The PDK used here is ASAP7 with modified .lib files: the timing, capacitance and power values were changed, while the .lef, .gds and wire RC files are unchanged. All results below are for the modified .lib, and differ from what the original PDK gives.

===== src/rtl/set_multi_if.sv =====
// Host-side bundle for set_multi: start request, three packed circles, mode in;
// busy/valid/candidate out. The host drives master, the counter is the slave.
interface set_multi_if #(
    parameter int CW    = 4,
    parameter int RW    = 4,
    parameter int CNT_W = 8
);
    logic               en;
    logic [6*CW-1:0]    central;
    logic [3*RW-1:0]    radius;
    logic [2:0]         mode;
    logic               busy;
    logic               valid;
    logic [CNT_W-1:0]   candidate;

    modport master (
        output en, central, radius, mode,
        input  busy, valid, candidate
    );

    modport slave (
        input  en, central, radius, mode,
        output busy, valid, candidate
    );
endinterface


===== src/rtl/set_multi.sv =====
// Counts GRID x GRID lattice points satisfying a set operation over three circles.
// One point per cycle, result 65 edges after capture at GRID=8; en is dropped while busy.
module set_multi #(
    parameter int GRID  = 8,
    parameter int CW    = 4,
    parameter int RW    = 4,
    parameter int CNT_W = 8
) (
    input  logic       clk,
    input  logic       rst,
    set_multi_if.slave bus
);
    localparam int DW = (2*CW+3 > 2*RW) ? 2*CW+3 : 2*RW;
    localparam logic [CW-1:0] LAST = CW'(GRID);
    localparam logic [CW-1:0] FIRST = CW'(1);

    typedef enum logic [1:0] {IDLE, SCAN, DONE} state_t;

    state_t             r_state;
    logic [6*CW-1:0]    r_central;
    logic [3*RW-1:0]    r_radius;
    logic [2:0]         r_mode;
    logic [CW-1:0]      r_x;
    logic [CW-1:0]      r_y;
    logic               r_drain;
    logic               r_hit;
    logic [CNT_W-1:0]   r_cnt;
    logic [CNT_W-1:0]   r_candidate;
    logic               r_valid;

    logic [2:0]         w_in;
    logic               w_hit;

    // Index 0 is circle A, 1 is B, 2 is C.
    for (genvar i = 0; i < 3; i++) begin : g_circle
        logic [CW-1:0]      w_cx;
        logic [CW-1:0]      w_cy;
        logic [RW-1:0]      w_r;
        logic signed [CW:0] w_dx;
        logic signed [CW:0] w_dy;
        logic [CW:0]        w_ax;
        logic [CW:0]        w_ay;
        logic [DW-1:0]      w_ex;
        logic [DW-1:0]      w_ey;
        logic [DW-1:0]      w_er;
        logic [DW-1:0]      w_d2;
        logic [DW-1:0]      w_r2;

        assign w_cx = r_central[(6-2*i)*CW-1 -: CW];
        assign w_cy = r_central[(5-2*i)*CW-1 -: CW];
        assign w_r  = r_radius[(3-i)*RW-1 -: RW];

        assign w_dx = $signed({1'b0, w_cx}) - $signed({1'b0, r_x});
        assign w_dy = $signed({1'b0, w_cy}) - $signed({1'b0, r_y});
        assign w_ax = w_dx[CW] ? $unsigned(-w_dx) : $unsigned(w_dx);
        assign w_ay = w_dy[CW] ? $unsigned(-w_dy) : $unsigned(w_dy);

        assign w_ex = {{(DW-CW-1){1'b0}}, w_ax};
        assign w_ey = {{(DW-CW-1){1'b0}}, w_ay};
        assign w_er = {{(DW-RW){1'b0}}, w_r};

        assign w_d2 = (w_ex * w_ex) + (w_ey * w_ey);
        assign w_r2 = w_er * w_er;
        assign w_in[i] = (w_d2 <= w_r2);
    end

    always_comb begin
        w_hit = 1'b0;
        case (r_mode)
            3'd0:    w_hit = w_in[0];
            3'd1:    w_hit = w_in[0] & w_in[1];
            3'd2:    w_hit = w_in[0] ^ w_in[1];
            3'd3:    w_hit = w_in[0] | w_in[1];
            3'd4:    w_hit = (w_in == 3'b011) | (w_in == 3'b101) | (w_in == 3'b110);
            3'd5:    w_hit = &w_in;
            default: w_hit = 1'b0;
        endcase
    end

    // The membership bit is registered before accumulation, so the scan needs
    // one drain cycle after the last point before the result can be published.
    always_ff @(posedge clk) begin
        if (rst) begin
            r_state     <= IDLE;
            r_central   <= '0;
            r_radius    <= '0;
            r_mode      <= '0;
            r_x         <= FIRST;
            r_y         <= FIRST;
            r_drain     <= 1'b0;
            r_hit       <= 1'b0;
            r_cnt       <= '0;
            r_candidate <= '0;
            r_valid     <= 1'b0;
        end else begin
            case (r_state)
                IDLE: begin
                    r_valid <= 1'b0;
                    if (bus.en) begin
                        r_central <= bus.central;
                        r_radius  <= bus.radius;
                        r_mode    <= bus.mode;
                        r_x       <= FIRST;
                        r_y       <= FIRST;
                        r_drain   <= 1'b0;
                        r_hit     <= 1'b0;
                        r_cnt     <= '0;
                        r_state   <= SCAN;
                    end
                end
                SCAN: begin
                    r_cnt <= r_cnt + CNT_W'(r_hit);
                    if (r_drain) begin
                        r_candidate <= r_cnt + CNT_W'(r_hit);
                        r_valid     <= 1'b1;
                        r_state     <= DONE;
                    end else begin
                        r_hit <= w_hit;
                        if (r_x == LAST) begin
                            r_x <= FIRST;
                            if (r_y == LAST) begin
                                r_drain <= 1'b1;
                            end else begin
                                r_y <= r_y + 1'b1;
                            end
                        end else begin
                            r_x <= r_x + 1'b1;
                        end
                    end
                end
                DONE: begin
                    r_valid <= 1'b0;
                    r_state <= IDLE;
                end
                default: begin
                    r_valid <= 1'b0;
                    r_state <= IDLE;
                end
            endcase
        end
    end

    assign bus.busy      = (r_state != IDLE);
    assign bus.valid     = r_valid;
    assign bus.candidate = r_candidate;
endmodule


===== src/flat_wrapper.sv =====
// flat-port wrapper written by rule: the top's interface ports become plain ports
module set_multi_flat 
#(
    parameter int GRID  = 8,
    parameter int CW    = 4,
    parameter int RW    = 4,
    parameter int CNT_W = 8
)
  (clk, rst, bus_en, bus_central, bus_radius, bus_mode, bus_busy, bus_valid, bus_candidate);
  set_multi_if #(.CW(CW), .RW(RW), .CNT_W(CNT_W)) bus_i ();
  input  logic clk;
  input  logic rst;
  input wire logic [$bits(bus_i.en)-1:0] bus_en;
  input wire logic [$bits(bus_i.central)-1:0] bus_central;
  input wire logic [$bits(bus_i.radius)-1:0] bus_radius;
  input wire logic [$bits(bus_i.mode)-1:0] bus_mode;
  output wire logic [$bits(bus_i.busy)-1:0] bus_busy;
  output wire logic [$bits(bus_i.valid)-1:0] bus_valid;
  output wire logic [$bits(bus_i.candidate)-1:0] bus_candidate;
  assign bus_i.en = bus_en;
  assign bus_i.central = bus_central;
  assign bus_i.radius = bus_radius;
  assign bus_i.mode = bus_mode;
  assign bus_busy = bus_i.busy;
  assign bus_valid = bus_i.valid;
  assign bus_candidate = bus_i.candidate;
  set_multi #(.GRID(GRID), .CW(CW), .RW(RW), .CNT_W(CNT_W)) u_core (.clk(clk), .rst(rst), .bus(bus_i));
endmodule

===== config.mk =====
export PLATFORM = asap7
export DESIGN_NAME = set_multi_flat
export DESIGN_NICKNAME = d
export VERILOG_FILES = /design/src/rtl/set_multi_if.sv /design/src/rtl/set_multi.sv /design/src/flat_wrapper.sv
export SDC_FILE = /design/constraint.sdc
export NUM_CORES = 1
export LEC_CHECK = 0
export BC_NLDM_LIB_FILES = /design/modified/asap7sc7p5t_AO_RVT_FF_nldm_211120.lib /design/modified/asap7sc7p5t_INVBUF_RVT_FF_nldm_220122.lib /design/modified/asap7sc7p5t_OA_RVT_FF_nldm_211120.lib /design/modified/asap7sc7p5t_SIMPLE_RVT_FF_nldm_211120.lib /design/modified/asap7sc7p5t_SEQ_RVT_FF_nldm_220123.lib
export BUFFER_PORTS_ARGS = -buffer_cell BUFx2_ASAP7_75t_R
export CAP_MARGIN = 20
export CORE_MARGIN = 1.2
export CORE_UTILIZATION = 40
export CORNER = BC
export DETAILED_ROUTE_END_ITERATION = 8
export REMOVE_ABC_BUFFERS = 1
export SETUP_SLACK_MARGIN = 2.0
export SYNTH_ARGS = -nofsm -noshare
export SYNTH_HDL_FRONTEND = slang
export SYNTH_SLANG_ARGS = --single-unit

===== constraint.sdc =====
# times in ps, capacitances in fF
create_clock -name clk -period 1040 [get_ports clk]
set_input_delay 0 -clock clk [delete_from_list [all_inputs] [get_ports clk]]
set_output_delay 0 -clock clk [all_outputs]
set_load 2 [all_outputs]

===== asap7_excerpts/config.mk =====
# Excerpt of asap7/config.mk
# A value set with ?= is a default, which the design's own settings replace.
export DONT_USE_CELLS          = *x1p*_ASAP7* *xp*_ASAP7*
export DONT_USE_CELLS          += SDF* ICG*
export IO_PLACER_H             ?= M4
export IO_PLACER_V             ?= M5
export PLACE_DENSITY ?= 0.60
export MIN_ROUTING_LAYER       ?= M2
export MIN_CLK_ROUTING_LAYER   ?= M4
export MAX_ROUTING_LAYER       ?= M7

===== asap7_excerpts/tech.lef =====
# Excerpt of asap7/lef/asap7_tech_1x_201209.lef
LAYER M1
  TYPE ROUTING ;
  DIRECTION VERTICAL ;
  PITCH 0.036 ;
  WIDTH 0.018 ;
END M1
LAYER M2
  TYPE ROUTING ;
  DIRECTION HORIZONTAL ;
  WIDTH 0.018 ;
  PITCH 0.045 0.036 ;
END M2
LAYER M3
  TYPE ROUTING ;
  DIRECTION VERTICAL ;
  PITCH 0.036 ;
  WIDTH 0.018 ;
END M3
LAYER M4
  TYPE ROUTING ;
  DIRECTION HORIZONTAL ;
  PITCH 0.048 ;
  WIDTH 0.024 ;
END M4
LAYER M5
  TYPE ROUTING ;
  DIRECTION VERTICAL ;
  PITCH 0.048 ;
  WIDTH 0.024 ;
END M5
LAYER M6
  TYPE ROUTING ;
  DIRECTION HORIZONTAL ;
  PITCH 0.064 ;
  WIDTH 0.032 ;
END M6
LAYER M7
  TYPE ROUTING ;
  DIRECTION VERTICAL ;
  PITCH 0.064 ;
  WIDTH 0.032 ;
  TYPE ROUTING ;
  DIRECTION VERTICAL ;
END M7
# Excerpt of asap7/lef/asap7sc7p5t_28_R_1x_220121a.lef
SITE asap7sc7p5t
  CLASS CORE ;
  SIZE 0.054 BY 0.270 ;
END asap7sc7p5t

===== asap7_excerpts/setRC.tcl =====
# Excerpt of asap7/setRC.tcl
# kohm/um and fF/um, for estimates until the routed wires are extracted.
set_layer_rc -layer M2 -resistance 4.62311E-02 -capacitance 1.84542E-01
set_layer_rc -layer M3 -resistance 3.63251E-02 -capacitance 1.53955E-01
set_layer_rc -layer M4 -resistance 2.03083E-02 -capacitance 1.89434E-01
set_layer_rc -layer M5 -resistance 1.93005E-02 -capacitance 1.71593E-01
set_layer_rc -layer M6 -resistance 1.18619E-02 -capacitance 1.76146E-01
set_layer_rc -layer M7 -resistance 1.25311E-02 -capacitance 1.47030E-01
set_wire_rc -signal -resistance 3.23151E-02 -capacitance 1.73323E-01
set_wire_rc -clock -resistance 5.13971E-02 -capacitance 1.44549E-01

===== asap7_excerpts/modified/cells.lib =====
/* Modified .lib (not the original ASAP7 values) */
/* Excerpt of the modified library that the flow read. Cells: for some kinds of gate, the type with
   the most instances after synthesis (run 1). It also covers part of the worst setup path after
   layout (run 1). Some of that path's arcs have their delay table, with only the index points near
   the path's slews and loads. Where several tables fit an arc's edges, the slowest sets its delay;
   tables that set no delay on this path are left out. The other tables are samples, cut to their
   first index points. Units and nominal conditions, the same in each file, are given once. Other
   cells, attributes and tables are omitted. */
/* /design/modified/asap7sc7p5t_AO_RVT_FF_nldm_211120.lib (modified) */
library (asap7sc7p5t_AO_RVT_FF_nldm_211120) {
  delay_model : table_lookup;
  capacitive_load_unit (1,ff);
  leakage_power_unit : "1pW";
  time_unit : "1ps";
  voltage_unit : "1V";
  nom_voltage : 0.77;
  lu_table_template (delay_template_7x7_x1) {
    variable_1 : input_net_transition;
    variable_2 : total_output_net_capacitance;
  }
  power_lut_template (power_template_7x7_x1) {
    variable_1 : input_transition_time;
    variable_2 : total_output_net_capacitance;
  }
  cell (AO21x1_ASAP7_75t_R) {
    area : 0.08748;
    leakage_power () {
      value : 118.102;
    }
    pin (Y) {
      direction : output;
      function : "(A1 * A2) + (B)";
      max_capacitance : 46.08;
      internal_power () {
        related_pin : "B";
        when : "(!A1 * !A2)";
        rise_power (power_template_7x7_x1) {
          index_1 ("5, 10, 20");
          index_2 ("0.72, 1.44, 2.88");
          values ( \
            "0.0934222, 0.0978173, 0.101629", \
            "0.0889365, 0.092553, 0.096498", \
            "0.08631, 0.0895883, 0.0937545" \
          );
        }
      }
    }
    pin (A1) {
      direction : input;
      capacitance : 0.632408;
    }
    pin (A2) {
      direction : input;
      capacitance : 0.646856;
    }
    pin (B) {
      direction : input;
      capacitance : 0.647152;
    }
  }
  cell (AO32x1_ASAP7_75t_R) {
    area : 0.11664;
    pin (Y) {
      direction : output;
      function : "(A1 * A2 * A3) + (B1 * B2)";
      max_capacitance : 46.08;
      timing () {
        related_pin : "A3";
        timing_sense : positive_unate;
        timing_type : combinational;
        when : "(A1 * A2 * B1 * !B2)";
        cell_fall (delay_template_7x7_x1) {
          index_1 ("5, 10, 20");
          index_2 ("0.72, 1.44");
          values ( \
            "17.0103, 18.9372", \
            "17.9289, 19.86", \
            "19.8084, 21.7401" \
          );
        }
      }
    }
    pin (A1) {
      direction : input;
      capacitance : 0.567052;
    }
    pin (A2) {
      direction : input;
      capacitance : 0.479132;
    }
    pin (A3) {
      direction : input;
      capacitance : 0.527797;
    }
    pin (B1) {
      direction : input;
      capacitance : 0.495627;
    }
    pin (B2) {
      direction : input;
      capacitance : 0.451951;
    }
  }
}
/* /design/modified/asap7sc7p5t_INVBUF_RVT_FF_nldm_220122.lib (modified) */
library (asap7sc7p5t_INVBUF_RVT_FF_nldm_211120) {
  lu_table_template (delay_template_7x7_x1) {
    variable_1 : input_net_transition;
    variable_2 : total_output_net_capacitance;
  }
  cell (BUFx2_ASAP7_75t_R) {
    area : 0.0729;
    leakage_power () {
      value : 233.103;
    }
    pin (Y) {
      direction : output;
      function : "A";
      max_capacitance : 92.16;
      timing () {
        related_pin : "A";
        timing_sense : positive_unate;
        timing_type : combinational;
        cell_rise (delay_template_7x7_x1) {
          index_1 ("5, 10, 20");
          index_2 ("1.44, 2.88, 5.76");
          values ( \
            "9.36809, 11.0564, 14.0502", \
            "10.4938, 12.1778, 15.1734", \
            "12.4886, 14.1621, 17.1502" \
          );
        }
      }
    }
    pin (A) {
      direction : input;
      capacitance : 0.513567;
    }
  }
  cell (INVx1_ASAP7_75t_R) {
    area : 0.04374;
    leakage_power () {
      value : 43.3795;
    }
    pin (Y) {
      direction : output;
      function : "!A";
      max_capacitance : 46.08;
      timing () {
        related_pin : "A";
        timing_sense : negative_unate;
        timing_type : combinational;
        cell_fall (delay_template_7x7_x1) {
          index_1 ("10, 20, 40, 80, 160, 320");
          index_2 ("1.44, 2.88, 5.76, 11.52, 23.04");
          values ( \
            "9.28595, 13.3025, 21.0303, 36.5692, 67.6452", \
            "11.8874, 16.7999, 24.8616, 40.2894, 71.4119", \
            "15.2295, 21.8723, 31.8824, 47.8611, 78.942", \
            "19.3342, 28.1046, 41.6835, 62.0509, 93.7365", \
            "24.1077, 35.8756, 53.6371, 81.2429, 122.442", \
            "28.963, 44.7517, 69.0103, 105.947, 160.43" \
          );
        }
      }
    }
    pin (A) {
      direction : input;
      capacitance : 0.806785;
    }
  }
}
/* /design/modified/asap7sc7p5t_OA_RVT_FF_nldm_211120.lib (modified) */
library (asap7sc7p5t_OA_RVT_FF_nldm_211120) {
  lu_table_template (delay_template_7x7_x1) {
    variable_1 : input_net_transition;
    variable_2 : total_output_net_capacitance;
  }
  cell (OA211x2_ASAP7_75t_R) {
    area : 0.11664;
    leakage_power () {
      value : 153.818;
    }
    pin (Y) {
      direction : output;
      function : "(A1 * B * C) + (A2 * B * C)";
      max_capacitance : 92.16;
    }
    pin (A1) {
      direction : input;
      capacitance : 0.535754;
    }
    pin (A2) {
      direction : input;
      capacitance : 0.564715;
    }
    pin (B) {
      direction : input;
      capacitance : 0.432647;
    }
    pin (C) {
      direction : input;
      capacitance : 0.442788;
    }
  }
  cell (OA21x2_ASAP7_75t_R) {
    area : 0.10206;
    pin (Y) {
      direction : output;
      function : "(A1 * B) + (A2 * B)";
      max_capacitance : 92.16;
      timing () {
        related_pin : "A2";
        timing_sense : positive_unate;
        timing_type : combinational;
        cell_fall (delay_template_7x7_x1) {
          index_1 ("5, 10, 20");
          index_2 ("1.44, 2.88, 5.76");
          values ( \
            "18.0732, 20.7321, 25.1444", \
            "19.5681, 22.1724, 26.5807", \
            "22.7779, 25.395, 29.7932" \
          );
        }
      }
    }
    pin (A1) {
      direction : input;
      capacitance : 0.612173;
    }
    pin (A2) {
      direction : input;
      capacitance : 0.642005;
    }
    pin (B) {
      direction : input;
      capacitance : 0.629958;
    }
  }
}
/* /design/modified/asap7sc7p5t_SIMPLE_RVT_FF_nldm_211120.lib (modified) */
library (asap7sc7p5t_SIMPLE_RVT_FF_nldm_250407) {
  lu_table_template (delay_template_7x7) {
    variable_1 : input_net_transition;
    variable_2 : total_output_net_capacitance;
  }
  power_lut_template (power_template_7x7) {
    variable_1 : input_transition_time;
    variable_2 : total_output_net_capacitance;
  }
  cell (AND2x2_ASAP7_75t_R) {
    area : 0.08748;
    cell_leakage_power : 148.965;
    leakage_power () {
      value : 148.965;
    }
    pin (Y) {
      direction : output;
      function : "(A * B)";
      max_capacitance : 92.16;
      timing () {
        related_pin : "A";
        timing_sense : positive_unate;
        timing_type : combinational;
        cell_rise (delay_template_7x7) {
          index_1 ("20, 40, 80");
          index_2 ("2.88, 5.76");
          values ( \
            "26.0765, 31.7582", \
            "29.4319, 35.2145", \
            "33.9801, 39.8465" \
          );
        }
      }
    }
    pin (A) {
      direction : input;
      capacitance : 0.531595;
    }
    pin (B) {
      direction : input;
      capacitance : 0.54239;
    }
  }
  cell (FAx1_ASAP7_75t_R) {
    area : 0.20412;
    cell_leakage_power : 306.857;
    leakage_power () {
      value : 306.857;
    }
    pin (CON) {
      direction : output;
      function : "(!A * !B) + (!A * !CI) + (!B * !CI)";
      max_capacitance : 46.08;
      timing () {
        related_pin : "A";
        timing_sense : negative_unate;
        timing_type : combinational;
        when : "(B * !CI)";
        cell_rise (delay_template_7x7) {
          index_1 ("10, 20");
          index_2 ("0.72, 1.44");
          values ( \
            "16.9404, 21.1123", \
            "19.6656, 23.8372" \
          );
        }
      }
    }
    pin (SN) {
      direction : output;
      function : "(A * B * !CI) + (A * !B * CI) + (!A * B * CI) + (!A * !B * !CI)";
      max_capacitance : 46.08;
    }
    pin (A) {
      direction : input;
      capacitance : 2.14544;
    }
    pin (B) {
      direction : input;
      capacitance : 2.35408;
    }
    pin (CI) {
      direction : input;
      capacitance : 1.73385;
    }
  }
  cell (NAND2x1_ASAP7_75t_R) {
    area : 0.08748;
    cell_leakage_power : 195.701;
    leakage_power () {
      value : 195.701;
    }
    pin (Y) {
      direction : output;
      function : "(!A) + (!B)";
      max_capacitance : 46.08;
      timing () {
        related_pin : "A";
        timing_sense : negative_unate;
        timing_type : combinational;
        cell_rise (delay_template_7x7) {
          index_1 ("20, 40, 80");
          index_2 ("0.72, 1.44, 2.88");
          values ( \
            "15.7367, 18.8044, 24.0179", \
            "21.1104, 25.0529, 31.846", \
            "28.9627, 34.134, 43.0811" \
          );
        }
      }
    }
    pin (A) {
      direction : input;
      capacitance : 1.40267;
    }
    pin (B) {
      direction : input;
      capacitance : 1.40471;
    }
  }
  cell (NOR2x1_ASAP7_75t_R) {
    area : 0.08748;
    cell_leakage_power : 99.0855;
    leakage_power () {
      value : 99.0855;
    }
    pin (Y) {
      direction : output;
      function : "(!A * !B)";
      max_capacitance : 46.08;
      timing () {
        related_pin : "A";
        timing_sense : negative_unate;
        timing_type : combinational;
        cell_rise (delay_template_7x7) {
          index_1 ("5, 10");
          index_2 ("0.72, 1.44");
          values ( \
            "8.85511, 11.3205", \
            "10.4457, 12.9898" \
          );
        }
      }
    }
    pin (A) {
      direction : input;
      capacitance : 1.11123;
    }
    pin (B) {
      direction : input;
      capacitance : 1.12627;
    }
  }
  cell (OR3x1_ASAP7_75t_R) {
    area : 0.08748;
    cell_leakage_power : 183.473;
    leakage_power () {
      value : 183.473;
    }
    pin (Y) {
      direction : output;
      function : "(A) + (B) + (C)";
      max_capacitance : 46.08;
    }
    pin (A) {
      direction : input;
      capacitance : 0.758286;
    }
    pin (B) {
      direction : input;
      capacitance : 0.711297;
    }
    pin (C) {
      direction : input;
      capacitance : 0.749671;
    }
  }
  cell (OR5x1_ASAP7_75t_R) {
    area : 0.11664;
    pin (Y) {
      direction : output;
      function : "(A) + (B) + (C) + (D) + (E)";
      max_capacitance : 46.08;
      timing () {
        related_pin : "D";
        timing_sense : positive_unate;
        timing_type : combinational;
        cell_fall (delay_template_7x7) {
          index_1 ("5, 10");
          index_2 ("0.72, 1.44");
          values ( \
            "26.0529, 28.7198", \
            "26.837, 29.5053" \
          );
        }
      }
    }
    pin (A) {
      direction : input;
      capacitance : 0.658114;
    }
    pin (B) {
      direction : input;
      capacitance : 0.606074;
    }
    pin (C) {
      direction : input;
      capacitance : 0.60375;
    }
    pin (D) {
      direction : input;
      capacitance : 0.604221;
    }
    pin (E) {
      direction : input;
      capacitance : 0.651513;
    }
  }
  cell (XNOR2x2_ASAP7_75t_R) {
    area : 0.16038;
    cell_leakage_power : 296.381;
    leakage_power () {
      value : 296.381;
    }
    pin (Y) {
      direction : output;
      function : "(A * B) + (!A * !B)";
      max_capacitance : 92.16;
      timing () {
        related_pin : "A";
        timing_sense : non_unate;
        timing_type : combinational;
        cell_rise (delay_template_7x7) {
          index_1 ("5, 10");
          index_2 ("1.44, 2.88");
          values ( \
            "15.7588, 17.4821", \
            "16.6369, 18.3643" \
          );
        }
      }
      internal_power () {
        related_pin : "B";
        rise_power (power_template_7x7) {
          index_1 ("5, 10");
          index_2 ("1.44, 2.88");
          values ( \
            "0.999383, 1.01515", \
            "0.989836, 1.00466" \
          );
        }
      }
    }
    pin (A) {
      direction : input;
      capacitance : 1.12553;
    }
    pin (B) {
      direction : input;
      capacitance : 1.05491;
    }
  }
}
/* /design/modified/asap7sc7p5t_SEQ_RVT_FF_nldm_220123.lib (modified) */
library (asap7sc7p5t_SEQ_RVT_FF_nldm_220123) {
  lu_table_template (delay_template_7x7) {
    variable_1 : input_net_transition;
    variable_2 : total_output_net_capacitance;
  }
  power_lut_template (passive_power_template_7x1) {
    variable_1 : input_transition_time;
  }
  cell (DFFHQNx1_ASAP7_75t_R) {
    area : 0.2916;
    leakage_power () {
      value : 201.935;
    }
    pin (QN) {
      direction : output;
      function : "IQN";
      max_capacitance : 46.08;
      timing () {
        related_pin : "CLK";
        timing_sense : non_unate;
        timing_type : rising_edge;
        cell_rise (delay_template_7x7) {
          index_1 ("10, 20");
          index_2 ("2.88, 5.76, 11.52");
          values ( \
            "53.7681, 64.9153, 84.4005", \
            "56.9383, 68.0623, 87.5299" \
          );
        }
      }
    }
    pin (CLK) {
      direction : input;
      capacitance : 0.647292;
      internal_power () {
        when : "(!D * !QN)";
        fall_power (passive_power_template_7x1) {
          index_1 ("5, 10");
          values ( \
            "0.416065, 0.412706" \
          );
        }
      }
    }
    pin (D) {
      direction : input;
      capacitance : 0.770474;
    }
    ff (IQN,IQNN) {
      clocked_on : "CLK";
      next_state : "!D";
    }
  }
}

The following results are with the modified .lib, not the original.
[Word level (Yosys, flattened, before mapping)]
Index checks and enable logic that the tools add are counted.
Word-level totals
  bits of input ports: 42
  output and inout bits: 10
  word-level logic and storage cells: 102
  register bits: 68
Cells by class
  equal/unequal tests: 16
  bitwise logic cells: 6
  multipliers: 9
  magnitude comparators: 3
  mux-type cells: 27
  reduce and logical (&&, ||, !) cells: 12
  add/subtract/negate cells: 18
Operators by type and width (number)
  $mul A5 B5 Y10: 6
  $add A11 B11 Y11: 3
  $le A11 B11 Y1: 3
  $mux W5: 6
  $neg A5 Y5: 6
  $sub A4 B4 Y5: 6
  $mul A4 B4 Y8: 3
  $mux W4: 6
  $pmux W4 S2: 2
  $pmux W8 S2: 1
  $eq A3 B3 Y1 const B: 4
  $eq A3 B2 Y1 const B: 3
  $add A4 B1 Y4 const B: 2
  $add A8 B1 Y8: 1
  $eq A4 B4 Y1 const B: 2
  $mux W8: 1
  $reduce_and A2 Y1: 4
  $ne A2 B2 Y1 const B: 3
  $pmux W1 S6: 1
  $reduce_and A3 Y1: 2
  $mux W1: 5
  $reduce_and A5 Y1: 1
  $mux W2: 2
  $ne A2 B1 Y1 const B: 2
  12 further kinds: 16

[Depth between registers and ports, before layout]
Gate-level depths: netlist (run 1).
  depth in word-level cells: 12
  gate-level depth with buffers: 27
  gate-level depth less buffers: 26

[Worst setup path before layout (run 1)]
No wires, ideal clock.
  path type: register to register
  start: register u_core.r_x[0]
  end: register u_core.r_hit
  path buffers: 1
  data required time: 1026.6 ps
  setup time: 13.4 ps
  data arrival time: 658.4 ps
  clock period less this slack: 671.8 ps
  stages on the path, launching flop included: 26
  slack: 368.2 ps
  cells stage by stage: DFFHQNx1 -> BUFx6f -> INVx1 -> AND2x2 -> FAx1 -> INVx1 -> FAx1 -> NOR2x1 -> OA21x2 -> OR2x2 -> NAND2x1 -> AND3x1 -> AOI21x1 -> FAx1 -> INVx1 -> FAx1 -> FAx1 -> OR2x2 -> NAND3x1 -> AO31x2 -> OAI21x1 -> AO32x1 -> OR3x1 -> AND5x2 -> OR5x1 -> OA211x2
On the way
  longest elaborated chain between the ends: 12
  elaborated cells on any way between the ends: 30
  those cells by class: add/sub: 9; mul: 3; order compare: 3; eq/ne: 3; mux: 6; bitwise: 5; reduce/logical: 1
RTL lines
  from (decl): line set_multi.sv:23  | logic [CW-1:0] r_x;
  from (signal assigned): line set_multi.sv:127  | r_x <= r_x + 1'b1;
  $sub A4 B4 Y5: line set_multi.sv:53  | assign w_dx = $signed({1'b0, w_cx}) - $signed({1'b0, r_x});
  $neg A5 Y5: line set_multi.sv:55  | assign w_ax = w_dx[CW] ? $unsigned(-w_dx) : $unsigned(w_dx);
  $mux W5: line set_multi.sv:55
  $mul A5 B5 Y10: line set_multi.sv:62  | assign w_d2 = (w_ex * w_ex) + (w_ey * w_ey);
  $add A11 B11 Y11: line set_multi.sv:62
  $le A11 B11 Y1: line set_multi.sv:64  | assign w_in[i] = (w_d2 <= w_r2);
  $eq A3 B2 Y1 or $eq A3 B3 Y1 (tied branches): line set_multi.sv:74  | 3'd4: w_hit = (w_in == 3'b011) | (w_in == 3'b101) | (w_in == 3'b110);
  $or A1 B1 Y1 (2 in a row): line set_multi.sv:74
  $pmux W1 S6 (*): line set_multi.sv:69  | case (r_mode)
  $mux W1 (*): line set_multi.sv:113  | if (r_drain) begin
  $pmux W1 S2 (*): line set_multi.sv:96  | case (r_state)
  to (signal assigned): line set_multi.sv:118  | r_hit <= w_hit;
  to (decl): line set_multi.sv:26  | logic r_hit;
Every way passes the cells marked *; elsewhere a longest branch is shown, timed or not. The select of a mux whose other input is x is not followed.
A chain may end at the register's enable or synchronous reset.

[Worst setup path in the final report (run 1)]
  start: register u_core.r_y[0]
  end: register u_core.r_hit
On the way
  longest elaborated chain between the ends: 12
  elaborated cells on any way between the ends: 30
  those cells by class: add/sub: 9; mul: 3; order compare: 3; eq/ne: 3; mux: 6; bitwise: 5; reduce/logical: 1
RTL lines
  from (decl): line set_multi.sv:24  | logic [CW-1:0] r_y;
  from (signal assigned): line set_multi.sv:124  | r_y <= r_y + 1'b1;
  $sub A4 B4 Y5: line set_multi.sv:54  | assign w_dy = $signed({1'b0, w_cy}) - $signed({1'b0, r_y});
  $neg A5 Y5: line set_multi.sv:56  | assign w_ay = w_dy[CW] ? $unsigned(-w_dy) : $unsigned(w_dy);
  $mux W5: line set_multi.sv:56
  $mul A5 B5 Y10: line set_multi.sv:62
  $add A11 B11 Y11: line set_multi.sv:62
  $le A11 B11 Y1: line set_multi.sv:64
  $eq A3 B2 Y1 or $eq A3 B3 Y1 (tied branches): line set_multi.sv:74
  $or A1 B1 Y1 (2 in a row): line set_multi.sv:74
  $pmux W1 S6 (*): line set_multi.sv:69
  $mux W1 (*): line set_multi.sv:113
  $pmux W1 S2 (*): line set_multi.sv:96
Marks and branches as above.

[The excerpt's cells in the synthesized netlist (run 1)]
Cells by type
  INVx1: number 78, area 3.412 um^2
  AO21x1: number 77, area 6.736 um^2
  DFFHQNx1: number 68, area 19.829 um^2
  NAND2x1: number 65, area 5.686 um^2
  OA211x2: number 55, area 6.415 um^2
  XNOR2x2: number 49, area 7.859 um^2
  AND2x2: number 39, area 3.412 um^2
  BUFx2: number 34, area 2.479 um^2
  OA21x2: number 28, area 2.858 um^2
  OR3x1: number 27, area 2.362 um^2
  NOR2x1: number 24, area 2.100 um^2
  FAx1: number 21, area 4.287 um^2
  AO32x1: number 10, area 1.166 um^2
  OR5x1: number 3, area 0.350 um^2
  types not in the excerpt (35): number 198, area 25.267 um^2
  total: number 776, area 94.216 um^2

[Cell delays on the worst setup path of the routed design (run 1)]
Loads are pin plus wire capacitance. Wire resistance can move a delay away from a plain table lookup.
Start of the path
  path type: register to register
  launch clock arrival: 35.9 ps
Arc by arc
  DFFHQNx1: pins CLK->QN, transitions rise->rise, wire delay to the input 0.0 ps, input transition 16.8 ps, output load 10.24 fF, arc delay 81.9 ps
  INVx1: pins A->Y, transitions rise->fall, wire delay to the input 0.5 ps, input transition 85.5 ps, output load 7.47 fF, arc delay 48.2 ps
  NAND2x1: pins A->Y, transitions fall->rise, wire delay to the input 0.3 ps, input transition 66.4 ps, output load 1.84 fF, arc delay 33.3 ps
  FAx1: pins CI->SN, transitions rise->fall, wire delay to the input 0.1 ps, input transition 36.2 ps, output load 6.64 fF, arc delay 119.4 ps
  AND2x2: pins A->Y, transitions fall->fall, wire delay to the input 0.3 ps, input transition 149.3 ps, output load 1.24 fF, arc delay 54.3 ps
  AO32x1: pins A3->Y, transitions fall->fall, wire delay to the input 0.1 ps, input transition 14.3 ps, output load 0.78 fF, arc delay 18.9 ps
  OA21x2: pins A2->Y, transitions fall->fall, wire delay to the input 0.1 ps, input transition 7.0 ps, output load 2.17 fF, arc delay 19.9 ps
  FAx1: pins A->CON, transitions fall->rise, wire delay to the input 0.1 ps, input transition 10.9 ps, output load 0.83 fF, arc delay 17.8 ps
  INVx1: pins A->Y, transitions rise->fall, wire delay to the input 0.0 ps, input transition 28.9 ps, output load 2.49 fF, arc delay 17.4 ps
  MAJx2: pins A->Y, transitions fall->fall, wire delay to the input 0.1 ps, input transition 22.3 ps, output load 1.19 fF, arc delay 25.7 ps
  MAJx2: pins C->Y, transitions fall->fall, wire delay to the input 0.1 ps, input transition 9.1 ps, output load 1.77 fF, arc delay 23.2 ps
  FAx1: pins CI->SN, transitions fall->fall, wire delay to the input 0.1 ps, input transition 10.8 ps, output load 3.28 fF, arc delay 65.8 ps
  NAND2x1: pins A->Y, transitions fall->rise, wire delay to the input 0.2 ps, input transition 74.7 ps, output load 2.72 fF, arc delay 40.5 ps
  AND2x2: pins A->Y, transitions rise->rise, wire delay to the input 0.2 ps, input transition 45.5 ps, output load 3.07 fF, arc delay 30.4 ps
  AND3x1: pins C->Y, transitions rise->rise, wire delay to the input 0.2 ps, input transition 18.2 ps, output load 1.76 fF, arc delay 29.3 ps
  AOI22x1: pins B1->Y, transitions rise->fall, wire delay to the input 0.1 ps, input transition 20.6 ps, output load 0.77 fF, arc delay 7.7 ps
  AND4x1: pins C->Y, transitions fall->fall, wire delay to the input 0.1 ps, input transition 10.1 ps, output load 3.77 fF, arc delay 27.1 ps
  OA211x2: pins C->Y, transitions fall->fall, wire delay to the input 0.5 ps, input transition 28.6 ps, output load 0.76 fF, arc delay 36.0 ps
  OA21x2: pins A2->Y, transitions fall->fall, wire delay to the input 0.1 ps, input transition 10.1 ps, output load 0.68 fF, arc delay 18.2 ps
  OR5x1: pins D->Y, transitions fall->fall, wire delay to the input 0.1 ps, input transition 6.6 ps, output load 0.64 fF, arc delay 26.0 ps
  OA211x2: pins B->Y, transitions fall->fall, wire delay to the input 0.1 ps, input transition 9.3 ps, output load 0.94 fF, arc delay 27.7 ps
At the end point
  data arrival time: 808.0 ps
  data required time: 1074.9 ps
  slack: 266.9 ps

The following results are with the modified .lib, not the original.
==> impl_metrics.py, run 1 <==
metrics = {
    "yosys": {
        "synth-seq-area-share": 0.210,
        "synthDistinctLibCells": 49,
        "synthFlopType": "DFFHQNx1",
        "syn-cell-area_um2": 94.2,
        "syn-mean-instance-area_um2": 0.121,
        "synth-async-reset-ratio": 0,
        "ys_seq_elements": 68,
        "yosys_warnings": 1,
        "syn-instance-count": 776,
    },
    "grt": {
        "grt_max_degree": 54,
        "grt_pass1_vias": 6820,
        "grt_pass1_wl_mm": 3.18,
        "grt_usage": 0.0751,
        "gr-total-overflow": 0,
    },
    "floorplanning": {
        "start_util": 0.408,
        "std_cell_rows": 56,
        "fp.dieH_um": 17.7,
        "die_w_um": 17.7,
        "pin_count": 52,
        "core_um2": 231,
        "dieArea_um2": 315,
    },
    "placement": {
        "dp_hpwl_mm": 1.37,
        "port_buffers": 51,
        "dp_slack_ps": 264,
        "placed_area_um2": 97.3,
        "place_congestion": 0.563,
    },
    "route": {
        "wl_m3_um": 929,
        "vias_per_cell": 7.04,
        "ant_nets": 0,
        "drc": 0,
        "wirelength_mm": 1.95,
        "wire_per_inst_um": 1.88,
        "wl_m4_um": 120,
        "wl_m2_um": 836,
        "drt_iter0_markers": 162,
        "dr_total_vias": 7270,
        "drtPass1Iterations": 4,
    },
    "run_status": {
        "status": "complete, no violations",
    },
    "sta": {
        "hold_ws_ps": 2.63,
        "relSlewSlack": 0.296,
        "worstMarginPinSlew_ps": 225,
        "period_share": 0.743,
        "fmax_mhz": 1290,
        "min_period_ps": 773,
        "fin_tns_setup_ps": 0,
        "hold_viol_final": 0,
        "fin_ws_ps": 267,
        "rsz0062_at_grt": "no",
        "finalSetupViolCount": 0,
        "maxSlewViolCount": 0,
        "clock_skew_ps": 2.71,
    },
    "power_and_ir_drop": {
        "p_leak_nw": 134,
        "p_int_w": 0.000261,
        "p_sw_frac": 0.528,
        "p_per_area_nw_per_um2": 5100,
        "p_sw_w": 0.000292,
        "seqPwrFrac": 0.135,
        "irDropWorstVdd_mv": 1.30,
        "pwr-share-comb": 0.714,
        "clkPwrFrac": 0.150,
        "power_w": 0.000554,
    },
    "clock_tree": {
        "cts.clk_slew.worst_paths_ps": 18,
        "tritoncts": "built",
        "cts_max_path_buffers": 2,
        "h-tree-depth": 3,
        "cts_hold_buf": 123,
        "cts_setup_buffers": 0,
        "clockRootBuffer": "BUFx4",
        "numCtsBuffers": 9,
        "cts-resized-gates": 0,
        "clkLatencyLatePin_ps": 37,
        "clock_sinks": 68,
    },
    "worst_setup_path": {
        "worst_path_max_delay_cell": "FAx1",
        "crit_required_ps": 1075,
        "cp_cell_sequence": "INVx1, NAND2x1, FAx1, AND2x2, AO32x1, OA21x2, FAx1, INVx1, MAJx2, MAJx2, FAx1, NAND2x1, AND2x2, AND3x1, AOI22x1, AND4x1, OA211x2, OA21x2, OR5x1, OA211x2",
        "setup.worst_path.end_class": "flip-flop",
        "crit_fanout": 10,
        "crit_path_frequent_cell": "FAx1",
        "crit_arrival_ps": 808,
        "cp_slowest_stage_delay_ps": 119,
        "cp-start-kind": "flip-flop",
        "crit_type": "reg2reg",
        "reg2reg_slack_ps": 267,
    },
    "layout": {
        "diodes": 0,
        "n_fill_cell": 1257,
        "drive_gt1_frac": 0.471,
        "fin_area_um2": 109,
        "areaGrowthSynthToFinish_pct": 15.2,
        "nets": 979,
    },
    "worst_hold_path": {
        "holdCritPathClass": "in2reg",
    },
    "run": {
        "maxCapViolations": 0,
    },
}
## synthesized netlist by cell type, types with 5 or more instances
master    count  area, um2
OA21x2       28       2.86
AO21x1       77       6.74
BUFx2        34       2.48
AO22x1        5      0.656
BUFx4f        5      0.583
INVx1        78       3.41
DFFHQNx1     68       19.8
OA211x2      55       6.42
NAND2x1      65       5.69
XNOR2x2      49       7.86
AOI21x1      17       1.98
OR4x1        13       1.33
AO32x1       10       1.17
OR3x1        27       2.36
AOI22x1       5      0.729
NOR2x1       24       2.10
OAI21x1      20       2.33
AND3x1       23       2.01
AO221x1       7       1.02
XOR2x2       20       3.21
OR2x2        14       1.22
MAJx2        13       1.71
AND4x1        6      0.612
NOR3x1        6      0.962
BUFx6f        5      0.729
FAx1         21       4.29
AND2x2       39       3.41
## kinds of logic (layout without fill, tap and decap cells)
group | count (synthesis) | count (layout) | share of synthesized area
and+or+nand+nor | 229 | 229 | 0.226
adders and majority gates | 34 | 34 | 0.0636
xor gates and xnor gates | 71 | 71 | 0.121
DFF | 68 | 68 | 0.210
AOI/OAI and AO/OA | 245 | 245 | 0.295
buffers and inverters | 129 | 274 | 0.0831
## layer usage
| metal | vias to the layer above | GRT usage | part of all wire |
|---|---|---|---|
| M3 | 300 | 0.148 | 0.48 |
| M6 | 0 | 0 | 0 |
| M5 | 0 | 0.0221 | 0.030 |
| M4 | 52 | 0.0150 | 0.062 |
| M7 | - | 0 | 0 |
| M2 | 3976 | 0.180 | 0.43 |
| M1 | 2942 | - | - |
## sequential cells by signal (all words and copies together), names as in the netlist
register	flops
u_core.r_x	4
u_core.r_drain	1
u_core.r_mode	3
u_core.r_central	24
u_core.r_cnt	8
u_core.bus.candidate	8
u_core.r_hit	1
u_core.r_y	4
u_core.r_radius	12
u_core.bus.valid	1
u_core.r_state	2
## stage by stage
stage	std cells	util
finish	1033	0.470
global placement	894	0.421
detailed placement	894	0.421
CTS	1033	0.470
global route	1033	0.470
floorplan	726	-
## cells in the final DEF (no fill, tap or decap), drive strengths merged, types with 3 or more instances in the layout
cell type	instances
AND2	40
AND3	23
AND4	7
AND5	3
AO21	77
AO211	3
AO22	5
AO221	9
AO31	4
AO32	10
AOI21	17
AOI211	3
AOI22	5
BUF	189
DFFHQN	68
FA	21
INV	84
MAJ	13
NAND2	65
NOR2	24
NOR3	6
OA21	28
OA211	55
OAI21	20
OAI22	3
OR2	14
OR3	29
OR4	14
OR5	3
XNOR2	51
XOR2	20
## power groups by stage
stage,Combinational [W],Clock [W],Sequential [W]
after CTS,0.000395,0.0000849,0.0000751
final,0.000396,0.0000833,0.0000750
after global routing,0.000415,0.0000878,0.0000758
after global placement,0.000385,0,0.0000771
after detailed placement,0.000385,0,0.0000770
after floorplan,0.000351,0,0.0000762
## layout make-up
class                   count  area [um2]  area share
multi-input cells         579        66.6       0.614
repair buffers            179        13.1       0.121
clock buffers              10        1.36      0.0125
inverters                  79        3.47      0.0320
clock inverters             6       0.875     0.00806
well taps                 112        3.27      0.0301
flip-flops and latches     68        19.8       0.183
## path summary, 6_finish.rpt
| check | startpoint | to | cells past startpoint |
|---|---|---|---|
| setup / recovery | u_core.r_y[0] | u_core.r_hit | 20 |
| hold / removal | bus_central[19] | u_core.r_central[19] | 5 |
| setup reg to reg | u_core.r_y[0] | u_core.r_hit | 20 |
| hold reg to reg | u_core.bus.valid | u_core.bus.valid | 1 |
## critical path, delay by kind of cell (launching register included)
family / cells / cell delay, ps
AOI/OAI and AO/OA: 6 / 128
adders and majority gates: 5 / 252
buffers and inverters: 2 / 66
DFF: 1 / 82
and+or+nand+nor: 7 / 241
No activity file was read; power rests on OpenSTA's default activity.
==> run 2, diff against run 1 <==
==> constraint.sdc (replaced) <==
# times in ps, capacitances in fF
create_clock -name clk -period 808 [get_ports clk]
set_input_delay 0 -clock clk [delete_from_list [all_inputs] [get_ports clk]]
set_output_delay 0 -clock clk [all_outputs]
set_load 2 [all_outputs]
The following results are with the modified .lib, not the original.
==> run 2 against run 1 <==
Against the previous run:
- final cell count increased by 0.58%
- die area unchanged
- via count increased by 1.2%
- design area increased by 0.48%
- first-iteration DRC count increased by 13%
- total power increased by 29%
- critical endpoint unchanged
- critical path type unchanged
- global-route usage about the same
==> impl_metrics.py, run 2 (same netlist as run 1, synthesis figures left out) <==
metrics = {
    "route": {
        "vias_per_cell": 7.08,
        "wirelength_mm": 1.96,
        "drc": 0,
        "drt_iter0_markers": 183,
        "drtPass1Iterations": 4,
        "wire_per_inst_um": 1.89,
        "dr_total_vias": 7360,
        "ant_nets": 0,
    },
    "worst_setup_path": {
        "crit_fanout": 11,
        "setup.worst_path.end_class": "flip-flop",
        "cp_slowest_stage_delay_ps": 124,
        "r2r_start": "u_core.r_x[0]",
        "reg2reg_to": "u_core.r_hit",
        "cp-start-kind": "flip-flop",
        "crit_arrival_ps": 724,
        "worst_path_max_delay_cell": "FAx1",
        "crit_path_frequent_cell": "FAx1",
        "rr_worst_depth": 22,
        "cpLargestDelayFamily": "adder cells",
        "crit_buf_inv": 4,
        "reg2reg_slack_ps": 119,
        "crit_type": "reg2reg",
        "cp_cell_sequence": "BUFx3, INVx1, AND2x2, FAx1, INVx1, NOR3x1, NOR2x1, NOR2x1, AOI21x1, FAx1, INVx1, FAx1, FAx1, OR2x2, NAND3x1, AO31x2, OAI21x1, AO32x1, OR3x1, AND5x2, OR5x1, OA211x2",
        "cp.depth": 22,
        "crit_required_ps": 843,
    },
    "floorplanning": {
        "core_um2": 231,
        "start_util": 0.408,
        "dieArea_um2": 315,
        "pin_count": 52,
        "die_w_um": 17.7,
        "fp.dieH_um": 17.7,
        "std_cell_rows": 56,
    },
    "power_and_ir_drop": {
        "p_per_area_nw_per_um2": 6550,
        "p_leak_nw": 135,
        "irDropWorstVdd_mv": 1.92,
        "power_w": 0.000714,
    },
    "clock_tree": {
        "clkLatencyLatePin_ps": 37,
        "tritoncts": "built",
        "numCtsBuffers": 9,
        "clock_sinks": 68,
        "clockRootBuffer": "BUFx4",
        "cts.clk_slew.worst_paths_ps": 18,
        "cts_max_path_buffers": 2,
        "cts_setup_buffers": 0,
        "h-tree-depth": 3,
    },
    "sta": {
        "finalSetupViolCount": 0,
        "fmax_mhz": 1450,
        "fin_tns_setup_ps": 0,
        "min_period_ps": 689,
        "rsz0062_at_grt": "no",
        "worstMarginPinSlew_ps": 231,
        "maxSlewViolCount": 0,
        "clock_skew_ps": 3.49,
        "fin_ws_ps": 119,
        "relSlewSlack": 0.280,
        "period_share": 0.853,
        "hold_viol_final": 0,
    },
    "layout": {
        "final_cell_mix": "174 x BUFx2, 78 x INVx1, 77 x AO21x1, 68 x DFFHQNx1, 64 x NAND2x1",
        "drive_gt1_frac": 0.475,
        "areaGrowthSynthToFinish_pct": 15.8,
        "instances_no_fill": 1039,
        "n_fill_cell": 1269,
        "largest_reg_flops": 24,
        "post-route-util": 0.472,
        "nets": 985,
        "top_register": "u_core.r_central",
        "top_regs": "u_core.r_central (24), u_core.r_radius (12)",
        "diodes": 0,
        "mostFrequentLayoutCell": "BUFx2",
    },
    "placement": {
        "dp_hpwl_mm": 1.41,
        "dp_slack_ps": 113,
        "place_congestion": 0.569,
        "place_inst": 900,
        "port_buffers": 51,
    },
    "grt": {
        "gr-total-overflow": 0,
        "grt_usage": 0.0756,
        "grt_util_m3": 0.152,
        "grt_use_m2": 0.179,
        "grt_pass1_vias": 6828,
        "grt_max_degree": 54,
        "top_usage_layer": "M2",
        "grt_pass1_wl_mm": 3.21,
        "grt_use_m4": 0.0193,
    },
    "worst_hold_path": {
        "min_to": "u_core.r_radius[10]",
        "hold_start": "bus_radius[10]",
        "holdPathStages": 5,
        "holdCritPathClass": "in2reg",
    },
    "run": {
        "maxCapViolations": 0,
    },
    "run_status": {
        "status": "complete, no violations",
    },
}
## run 2: worst min-delay path, stage by stage
cell	delay, ps
BUFx2	7
BUFx2	8
BUFx2	8
OA211x2	21
BUFx2	10
## run 2: metrics by stage
step,hold slack [ps],area (um2)
CTS,0.0847,109
floorplan,-7.93,89.9
finish,2.57,109
global placement,15.5,97.9
detailed placement,15.6,97.9
global route,0.568,109
## run 2: how the worst max path moves through the flow
stage	from	to	slack [ps]
final	u_core.r_x[0]	u_core.r_hit	119
after global routing	u_core.r_x[0]	u_core.r_hit	91
after CTS	u_core.r_x[0]	u_core.r_hit	119
after detailed placement	u_core.r_x[0]	u_core.r_hit	113
after global placement	u_core.r_x[0]	u_core.r_hit	119
after floorplan	u_core.r_x[0]	u_core.r_hit	27
## run 2: final cells by class
type | instances | area, um2 | share of cell area
clock buffer | 10 | 1.36 | 0.0124
clock inverter | 6 | 0.875 | 0.00802
inverter | 79 | 3.47 | 0.0318
multi-input combinational | 579 | 66.6 | 0.611
sequential | 68 | 19.8 | 0.182
tap | 112 | 3.27 | 0.0299
timing repair buffer | 185 | 13.6 | 0.125
## run 2: routing by layer
metal,vias to the layer above,wire (um),part of all wire
M5,0,42,0.021
M1,2954,-,-
M2,4077,848,0.43
M6,0,0,0
M4,41,108,0.055
M7,-,0,0
M3,288,962,0.49
## run 2: repair_timing
item,in CTS,in global routing
endpoints found under the hold margin,50,1
gates resized for setup,0,0
hold buffers,122,1
## run 2: report_power, final
part	internal [W]	leakage, nW	switching (W)
logic	0.000221	117	0.000293
clock network	0.0000374	3.78	0.0000688
registers	0.0000791	14.7	0.0000150
